File: config.mk
export PLATFORM = ihp-sg13g2
export DESIGN_NAME = mac_seq
export DESIGN_NICKNAME = d
export VERILOG_FILES = /design/src/rtl/gcn_pkg.sv /design/src/rtl/mac_pipe.sv /design/src/rtl/mac_seq.sv
export SDC_FILE = /design/constraint.sdc
export NUM_CORES = 2
export LEC_CHECK = 0
export BUFFER_PORTS_ARGS = -buffer_cell sg13g2_buf_2
export CORE_MARGIN = 24
export CORE_UTILIZATION = 65
export CTS_BUF_LIST = sg13g2_buf_8
export DETAILED_ROUTE_END_ITERATION = 12
export PLACE_DENSITY = 0.81
export REMOVE_ABC_BUFFERS = 1
export SLEW_MARGIN = 10
export SYNTH_ARGS = -nofsm -noshare
export SYNTH_HDL_FRONTEND = slang
export SYNTH_SLANG_ARGS = --single-unit
File: constraint.sdc
create_clock -name clock -period 6.5 [get_ports clock]
set_input_delay 0.975 -clock clock [delete_from_list [all_inputs] [get_ports clock]]
set_output_delay 0.975 -clock clock [all_outputs]
set_load 0.03 [all_outputs]
File: src/rtl/gcn_pkg.sv
// Shared types, sizes and the saturation helper for the MAC compute sequencer.
// Contents: bank/operand sizes, the derived accumulator width, the sequencer
// state enum, the per-issue pipeline tag, and sat_to_width().
package gcn_pkg;

  localparam int unsigned BATCH_SIZE   = 128;
  localparam int unsigned DATA_WIDTH   = 32;
  localparam int unsigned WGT_DEPTH    = BATCH_SIZE;
  localparam int unsigned ACT_DEPTH    = BATCH_SIZE;
  localparam int unsigned ACC_WIDTH    = 2 * DATA_WIDTH + $clog2(BATCH_SIZE);

  localparam int unsigned WGT_AW       = $clog2(WGT_DEPTH);
  localparam int unsigned ACT_AW       = $clog2(ACT_DEPTH);
  localparam int unsigned VLEN_W       = WGT_AW + 1;
  localparam int unsigned NOUT_W       = ACT_AW + 1;
  localparam int unsigned PROD_W       = 2 * DATA_WIDTH;
  localparam int unsigned DRAIN_CYCLES = 3;

  // Clamp bounds expressed at accumulator width.
  localparam logic signed [ACC_WIDTH-1:0] SAT_MAX =
    {{(ACC_WIDTH - DATA_WIDTH + 1){1'b0}}, {(DATA_WIDTH - 1){1'b1}}};
  localparam logic signed [ACC_WIDTH-1:0] SAT_MIN =
    {{(ACC_WIDTH - DATA_WIDTH + 1){1'b1}}, {(DATA_WIDTH - 1){1'b0}}};

  typedef enum logic [2:0] {
    IDLE,
    RUN,
    DRAIN,
    DONE,
    ERR
  } mac_state_t;

  // Tag carried alongside each issued element through the pipeline.
  typedef struct packed {
    logic              first;
    logic              last;
    logic [ACT_AW-1:0] row;
  } mac_tag_t;

  // Clamp a signed accumulator value into the signed DATA_WIDTH range.
  function automatic logic [DATA_WIDTH-1:0] sat_to_width(
    input logic signed [ACC_WIDTH-1:0] v
  );
    logic [DATA_WIDTH-1:0] r;
    if (v > SAT_MAX) begin
      r = {1'b0, {(DATA_WIDTH - 1){1'b1}}};
    end else if (v < SAT_MIN) begin
      r = {1'b1, {(DATA_WIDTH - 1){1'b0}}};
    end else begin
      r = DATA_WIDTH'(v);
    end
    return r;
  endfunction

endpackage

File: src/rtl/mac_pipe.sv
// Product / accumulate / write-back pipeline behind the sequencer's read issue.
// Ports:
//   clock, reset         clock and asynchronous active-high reset
//   iss_valid, iss_tag   element issued this cycle (reads in flight) and its tag
//   out_base             first result address for the current pass
//   wgt_rdata, act_rdata operands, valid one cycle after issue
//   act_wen/waddr/wdata  registered result write, three cycles after the
//                        last element of a row was issued
module mac_pipe
  import gcn_pkg::*;
(
  input  logic                  clock,
  input  logic                  reset,
  input  logic                  iss_valid,
  input  mac_tag_t              iss_tag,
  input  logic [ACT_AW-1:0]     out_base,
  input  logic [DATA_WIDTH-1:0] wgt_rdata,
  input  logic [DATA_WIDTH-1:0] act_rdata,
  output logic                  act_wen,
  output logic [ACT_AW-1:0]     act_waddr,
  output logic [DATA_WIDTH-1:0] act_wdata
);

  logic                         s1_valid_q, s1_valid_d;
  mac_tag_t                     s1_tag_q,   s1_tag_d;
  logic                         s2_valid_q, s2_valid_d;
  mac_tag_t                     s2_tag_q,   s2_tag_d;
  logic signed [PROD_W-1:0]     s2_prod_q,  s2_prod_d;
  logic signed [ACC_WIDTH-1:0]  acc_q,      acc_d;
  logic                         wen_q,      wen_d;
  logic [ACT_AW-1:0]            waddr_q,    waddr_d;
  logic [DATA_WIDTH-1:0]        wdata_q,    wdata_d;

  logic signed [PROD_W-1:0]     prod_c;
  logic signed [ACC_WIDTH-1:0]  prod_ext_c;

  // Stage next-state: tag delay, signed multiply, accumulate, saturate on row end.
  always_comb begin
    s1_valid_d = iss_valid;
    s1_tag_d   = iss_tag;
    s2_valid_d = s1_valid_q;
    s2_tag_d   = s1_tag_q;
    s2_prod_d  = s2_prod_q;
    acc_d      = acc_q;
    wen_d      = 1'b0;
    waddr_d    = '0;
    wdata_d    = '0;

    prod_c     = PROD_W'($signed(wgt_rdata)) * PROD_W'($signed(act_rdata));
    prod_ext_c = ACC_WIDTH'(s2_prod_q);

    if (s1_valid_q) begin
      s2_prod_d = prod_c;
    end

    // First element of a row restarts the sum instead of adding to it.
    if (s2_valid_q) begin
      acc_d = s2_tag_q.first ? prod_ext_c : acc_q + prod_ext_c;
    end

    if (s2_valid_q && s2_tag_q.last) begin
      wen_d   = 1'b1;
      waddr_d = out_base + s2_tag_q.row;
      wdata_d = sat_to_width(acc_d);
    end
  end

  always_ff @(posedge clock or posedge reset) begin
    if (reset) begin
      s1_valid_q <= 1'b0;
      s1_tag_q   <= '0;
      s2_valid_q <= 1'b0;
      s2_tag_q   <= '0;
      s2_prod_q  <= '0;
      acc_q      <= '0;
      wen_q      <= 1'b0;
      waddr_q    <= '0;
      wdata_q    <= '0;
    end else begin
      s1_valid_q <= s1_valid_d;
      s1_tag_q   <= s1_tag_d;
      s2_valid_q <= s2_valid_d;
      s2_tag_q   <= s2_tag_d;
      s2_prod_q  <= s2_prod_d;
      acc_q      <= acc_d;
      wen_q      <= wen_d;
      waddr_q    <= waddr_d;
      wdata_q    <= wdata_d;
    end
  end

  assign act_wen   = wen_q;
  assign act_waddr = waddr_q;
  assign act_wdata = wdata_q;

endmodule

File: src/rtl/mac_seq.sv
// MAC compute sequencer: streams a weight vector against NUM rows of
// activations from the global buffer and writes saturated dot products back.
// Ports:
//   clock, reset            clock and asynchronous active-high reset
//   start, cfg_*            pass request and its config, sampled only in IDLE
//   busy                    high in every state except IDLE
//   wgt_ren/raddr/rdata     weight bank read (1-cycle read latency)
//   act_ren/raddr/rdata     activation bank read (1-cycle read latency)
//   act_wen/waddr/wdata     result write into the activation write bank
//   mac_done, cfg_err       one-cycle completion pulse; cfg_err marks a rejected config
module mac_seq
  import gcn_pkg::*;
(
  input  logic                  clock,
  input  logic                  reset,
  input  logic                  start,
  input  logic [VLEN_W-1:0]     cfg_vec_len,
  input  logic [NOUT_W-1:0]     cfg_num_out,
  input  logic [ACT_AW-1:0]     cfg_out_base,
  output logic                  busy,
  output logic                  wgt_ren,
  output logic [WGT_AW-1:0]     wgt_raddr,
  input  logic [DATA_WIDTH-1:0] wgt_rdata,
  output logic                  act_ren,
  output logic [ACT_AW-1:0]     act_raddr,
  input  logic [DATA_WIDTH-1:0] act_rdata,
  output logic                  act_wen,
  output logic [ACT_AW-1:0]     act_waddr,
  output logic [DATA_WIDTH-1:0] act_wdata,
  output logic                  mac_done,
  output logic                  cfg_err
);

  localparam int unsigned CFG_PW = VLEN_W + NOUT_W;
  localparam int unsigned SPAN_W = NOUT_W + 1;

  mac_state_t          state_q,    state_d;
  logic [VLEN_W-1:0]   vec_len_q,  vec_len_d;
  logic [NOUT_W-1:0]   num_out_q,  num_out_d;
  logic [ACT_AW-1:0]   out_base_q, out_base_d;
  logic [WGT_AW-1:0]   i_q,        i_d;
  logic [ACT_AW-1:0]   j_q,        j_d;
  logic [ACT_AW-1:0]   act_addr_q, act_addr_d;
  logic [1:0]          drain_q,    drain_d;
  logic                ren_q,      ren_d;
  logic                busy_q,     busy_d;
  logic                done_q,     done_d;
  logic                err_q,      err_d;

  logic [CFG_PW-1:0]   cfg_total_c;
  logic [SPAN_W-1:0]   cfg_span_c;
  logic                cfg_illegal_c;
  logic                last_elem_c;
  logic                last_row_c;
  mac_tag_t            iss_tag_c;

  // Config legality: non-empty, fits the weight bank, and fits the activation bank.
  always_comb begin
    cfg_total_c   = CFG_PW'(cfg_vec_len) * CFG_PW'(cfg_num_out);
    cfg_span_c    = SPAN_W'(cfg_out_base) + SPAN_W'(cfg_num_out);
    cfg_illegal_c = (cfg_vec_len == '0) ||
                    (cfg_num_out == '0) ||
                    (cfg_vec_len > VLEN_W'(WGT_DEPTH)) ||
                    (cfg_total_c > CFG_PW'(ACT_DEPTH)) ||
                    (cfg_span_c  > SPAN_W'(ACT_DEPTH));
  end

  assign last_elem_c = (VLEN_W'(i_q) == (vec_len_q - VLEN_W'(1)));
  assign last_row_c  = (NOUT_W'(j_q) == (num_out_q - NOUT_W'(1)));

  // Next state, counters and the registered state-decoded outputs.
  always_comb begin
    state_d    = state_q;
    vec_len_d  = vec_len_q;
    num_out_d  = num_out_q;
    out_base_d = out_base_q;
    i_d        = i_q;
    j_d        = j_q;
    act_addr_d = act_addr_q;
    drain_d    = drain_q;

    case (state_q)
      IDLE: begin
        if (start) begin
          vec_len_d  = cfg_vec_len;
          num_out_d  = cfg_num_out;
          out_base_d = cfg_out_base;
          i_d        = '0;
          j_d        = '0;
          act_addr_d = '0;
          state_d    = cfg_illegal_c ? ERR : RUN;
        end
      end
      RUN: begin
        // act_addr tracks row_base + i, i.e. the linear issue count.
        act_addr_d = act_addr_q + ACT_AW'(1);
        if (last_elem_c) begin
          i_d = '0;
          if (last_row_c) begin
            j_d        = '0;
            act_addr_d = '0;
            drain_d    = '0;
            state_d    = DRAIN;
          end else begin
            j_d = j_q + ACT_AW'(1);
          end
        end else begin
          i_d = i_q + WGT_AW'(1);
        end
      end
      DRAIN: begin
        if (drain_q == 2'(DRAIN_CYCLES - 1)) begin
          drain_d = '0;
          state_d = DONE;
        end else begin
          drain_d = drain_q + 2'd1;
        end
      end
      DONE:    state_d = IDLE;
      ERR:     state_d = IDLE;
      default: state_d = IDLE;
    endcase

    ren_d  = (state_d == RUN);
    busy_d = (state_d != IDLE);
    done_d = (state_d == DONE) || (state_d == ERR);
    err_d  = (state_d == ERR);
  end

  always_ff @(posedge clock or posedge reset) begin
    if (reset) begin
      state_q    <= IDLE;
      vec_len_q  <= '0;
      num_out_q  <= '0;
      out_base_q <= '0;
      i_q        <= '0;
      j_q        <= '0;
      act_addr_q <= '0;
      drain_q    <= '0;
      ren_q      <= 1'b0;
      busy_q     <= 1'b0;
      done_q     <= 1'b0;
      err_q      <= 1'b0;
    end else begin
      state_q    <= state_d;
      vec_len_q  <= vec_len_d;
      num_out_q  <= num_out_d;
      out_base_q <= out_base_d;
      i_q        <= i_d;
      j_q        <= j_d;
      act_addr_q <= act_addr_d;
      drain_q    <= drain_d;
      ren_q      <= ren_d;
      busy_q     <= busy_d;
      done_q     <= done_d;
      err_q      <= err_d;
    end
  end

  // Tag for the element whose reads are issued this cycle.
  always_comb begin
    iss_tag_c       = '0;
    iss_tag_c.first = (i_q == '0);
    iss_tag_c.last  = last_elem_c;
    iss_tag_c.row   = j_q;
  end

  mac_pipe u_pipe (
    .clock     (clock),
    .reset     (reset),
    .iss_valid (ren_q),
    .iss_tag   (iss_tag_c),
    .out_base  (out_base_q),
    .wgt_rdata (wgt_rdata),
    .act_rdata (act_rdata),
    .act_wen   (act_wen),
    .act_waddr (act_waddr),
    .act_wdata (act_wdata)
  );

  assign busy      = busy_q;
  assign wgt_ren   = ren_q;
  assign act_ren   = ren_q;
  assign wgt_raddr = i_q;
  assign act_raddr = act_addr_q;
  assign mac_done  = done_q;
  assign cfg_err   = err_q;

endmodule

==> results.toml <==
[run_status]
status = "finished with violations"
violations = "max-fanout violations"

[synth]
synth-compound-area-share_pct = 20.8
synth_area_leaders = "xnor2_1 18%, nand2_1 9.9%, dfrbpq_1 9.0%, o21ai_1 8.1%, xor2_1 5.6%"
synth_top_area_share_pct = 18.0
synthMuxAreaShare_pct = 1.89
synth_comb_area_leader = "simple AND/OR/NAND/NOR gates"
synth_simple_gate_area_share_pct = 29.9
ys_types = 40
syn_inst = 12200
yosys_warnings = 1
ys_seq_area_share_pct = 8.98
netlist_area_um2 = 135000
syn_avg_cell_area_um2 = 11.1
synth_flop_cell = "dfrbpq_1"
synthXorXnorAreaFrac_pct = 23.6
synth_commonest_cells = "1,842 x nand2_1, 1,674 x xnor2_1, 1,205 x o21ai_1"
synth_seq_cells = 247
synth.most_common_cell = "nand2_1"
synth.largest_area_cell = "xnor2_1"

[sta]
period_needed_ns = 6.27
hold_viol_final = 0
drv_fanout = 1
drv_slew = 0
clock.fmax_ghz = 0.159
setup_slack_ns = 0.227
fin_worst_skew_ns = 0.0189
grt_setup_unrepaired = "true"
max_slew_margin_pct = 80.2
worstMarginPinSlew_ns = 0.495
period_share_pct = 96.5
finalSetupViolCount = 0
setup_tns_ns = 0

[critical_path]
worstPathMaxFanout = 8
arrival_ns = 6.44
cp-start-kind = "primary input"
cp_slowest_cell = "a221oi_1"
crit_path_end_kind = "flip-flop"
critical_path.max_stage_delay_ns = 0.36
worstPathRequired_ns = 6.67
crit_buf_inv = 2
path_delay_family = "compound AO/OA/AOI/OAI gates"
critical_path_class = "primary input to flip-flop"

[floorplan]
taps = 0
io_pins = 149
dieArea_um2 = 253000
fp.dieW_um = 503
die_h_um = 503
rows = 119
coreArea_um2 = 205000
start_util_pct = 65.8

[drt]
drt-initial-drc-count = 6396
dr.pass1.iters = 5
wl_um = 294000
vias = 79500
antenna_left = 0
drcViolationCount = 0
avgViaCountPerCell = 6.71
wl_per_cell_um = 24.8

[grt]
metal3_usage_pct = 22.6
antenna_found_initial = 2
grt_pass1_wl_um = 457000
gr-max-usage-layer = "Metal2"
use_metal2_pct = 34.6
gr-usage-metal4_pct = 1.14
grt_pass1_vias = 71800
grt_overflow = 0
grt_use_total_pct = 14.3
grt_start_max_net_pins = 9

[placement]
post-place-ws_ns = -0.0208
placed_area_um2 = 127000
dp_cells = 11700
place_congestion = 0.524
dp_hpwl_um = 253000
io_buffer_count = 148

[layout]
final_cell_area_um2 = 129000
drive_above_1_share_pct = 3.71
nets = 11900
final-instance-count-excl-fill = 11800
syn2layout_area_growth_pct = -4.60

[cts]
cts-root-buf = "buf_8"
cts_sinks = 247
cts_max_level = 3
path_clk_slew_ns = 0.03
worstSkewPairLatency_ns = 0.29
clockBufferDepth = 3
cts_hold_buf = 0
numCtsBuffers = 40
cts_tree = "built"

[min_path]
hold_path_class = "flip-flop to flip-flop"

[job]
drv_cap = 0
worst reg2reg max path, delay by kind of cell (launching register included):
kind	cells	stage delay (ns)
buffers and inverters	2	0.37
AND/OR/NAND/NOR	7	1.19
flip-flops	1	0.22
AO/OA/AOI/OAI	22	3.96
cells by family after synthesis:
| logic type | Yosys count |
|---|---|
| buffers and inverters | 2034 |
| muxes | 140 |
| and+or+nand+nor | 4752 |
| AOI/OAI and AO/OA | 2805 |
| xor gates and xnor gates | 2192 |
| DFF | 247 |
per-layer routing:
metal | wire (um) | vias to the layer above
Metal2 | 139000 | 35700
Metal3 | 128000 | 4080
Metal5 | 395 | -
Metal4 | 26900 | 55
Metal1 | - | 39600
layout by cell type, fill, tap and decap left out, drive strengths merged, types with 65 or more instances in the layout:
cell type and count:
nor2 845, buf 1340, nand4 327, xor2 518, nand2b 214, nor2b 170, dfrbpq 247, or2 229
and2 257, nand3 287, nand2 1847, a221oi 140, a21oi 779, nand3b 65, nor4 69, and3 83
o21ai 1205, xnor2 1674, mux2 140, nor3 210, a22oi 393, a21o 288, inv 369, or3 92
area by class of cell:
class | instances | area, um2
multi-input cells | 9889 | 103000
fillers | 11500 | 76100
flip-flops and latches | 247 | 12100
repair buffers | 1299 | 10800
inverters | 368 | 2010
clock buffers | 41 | 967
clock inverters | 1 | 5.44
diodes | 1 | 5.44
state kept, by name, summed over array words and instances (netlist names), 8 cells and up:
register and count:
u_pipe.acc_q 71, num_out_q 8, u_pipe.s2_prod_q 64, u_pipe.s1_tag_q 9, u_pipe.s2_tag_q 9, u_pipe.act_wdata 32, vec_len_q 8
per-stage QoR:
step | utilization (%) | hold slack (ns)
CTS | 62.5 | 0.187
detailed placement | 62.0 | 0.184
global route | 62.8 | 0.191
finish | 62.8 | 0.189
global placement | 62.0 | 0.184
floorplan | - | 0.184
what timing repair did:
action                                  in CTS  in global routing
endpoints found under the setup margin       0                 23
setup buffers                                0                 59
resized for setup                            0                  7
final timing paths:
check / startpoint / to / slack, ns / depth (start not counted)
min in group asynchronous: reset / u_pipe.act_wen / 1.01 / 2
worst max-delay path: act_rdata[2] / u_pipe.s2_prod_q[62] / 0.23 / 33
worst max register to register: u_pipe.acc_q[0] / u_pipe.act_wdata[23] / 0.66 / 31
max in group asynchronous: reset / u_pipe.s2_prod_q[39] / 4.22 / 7
worst min register to register: u_pipe.s1_tag_q[7] / u_pipe.s2_tag_q[7] / 0.19 / 0
worst min-delay path: u_pipe.s1_tag_q[7] / u_pipe.s2_tag_q[7] / 0.19 / 0
Power is left out: the tool's default activity adds up to more than one toggle a clock period on the data nets, which glitch-free logic cannot reach.
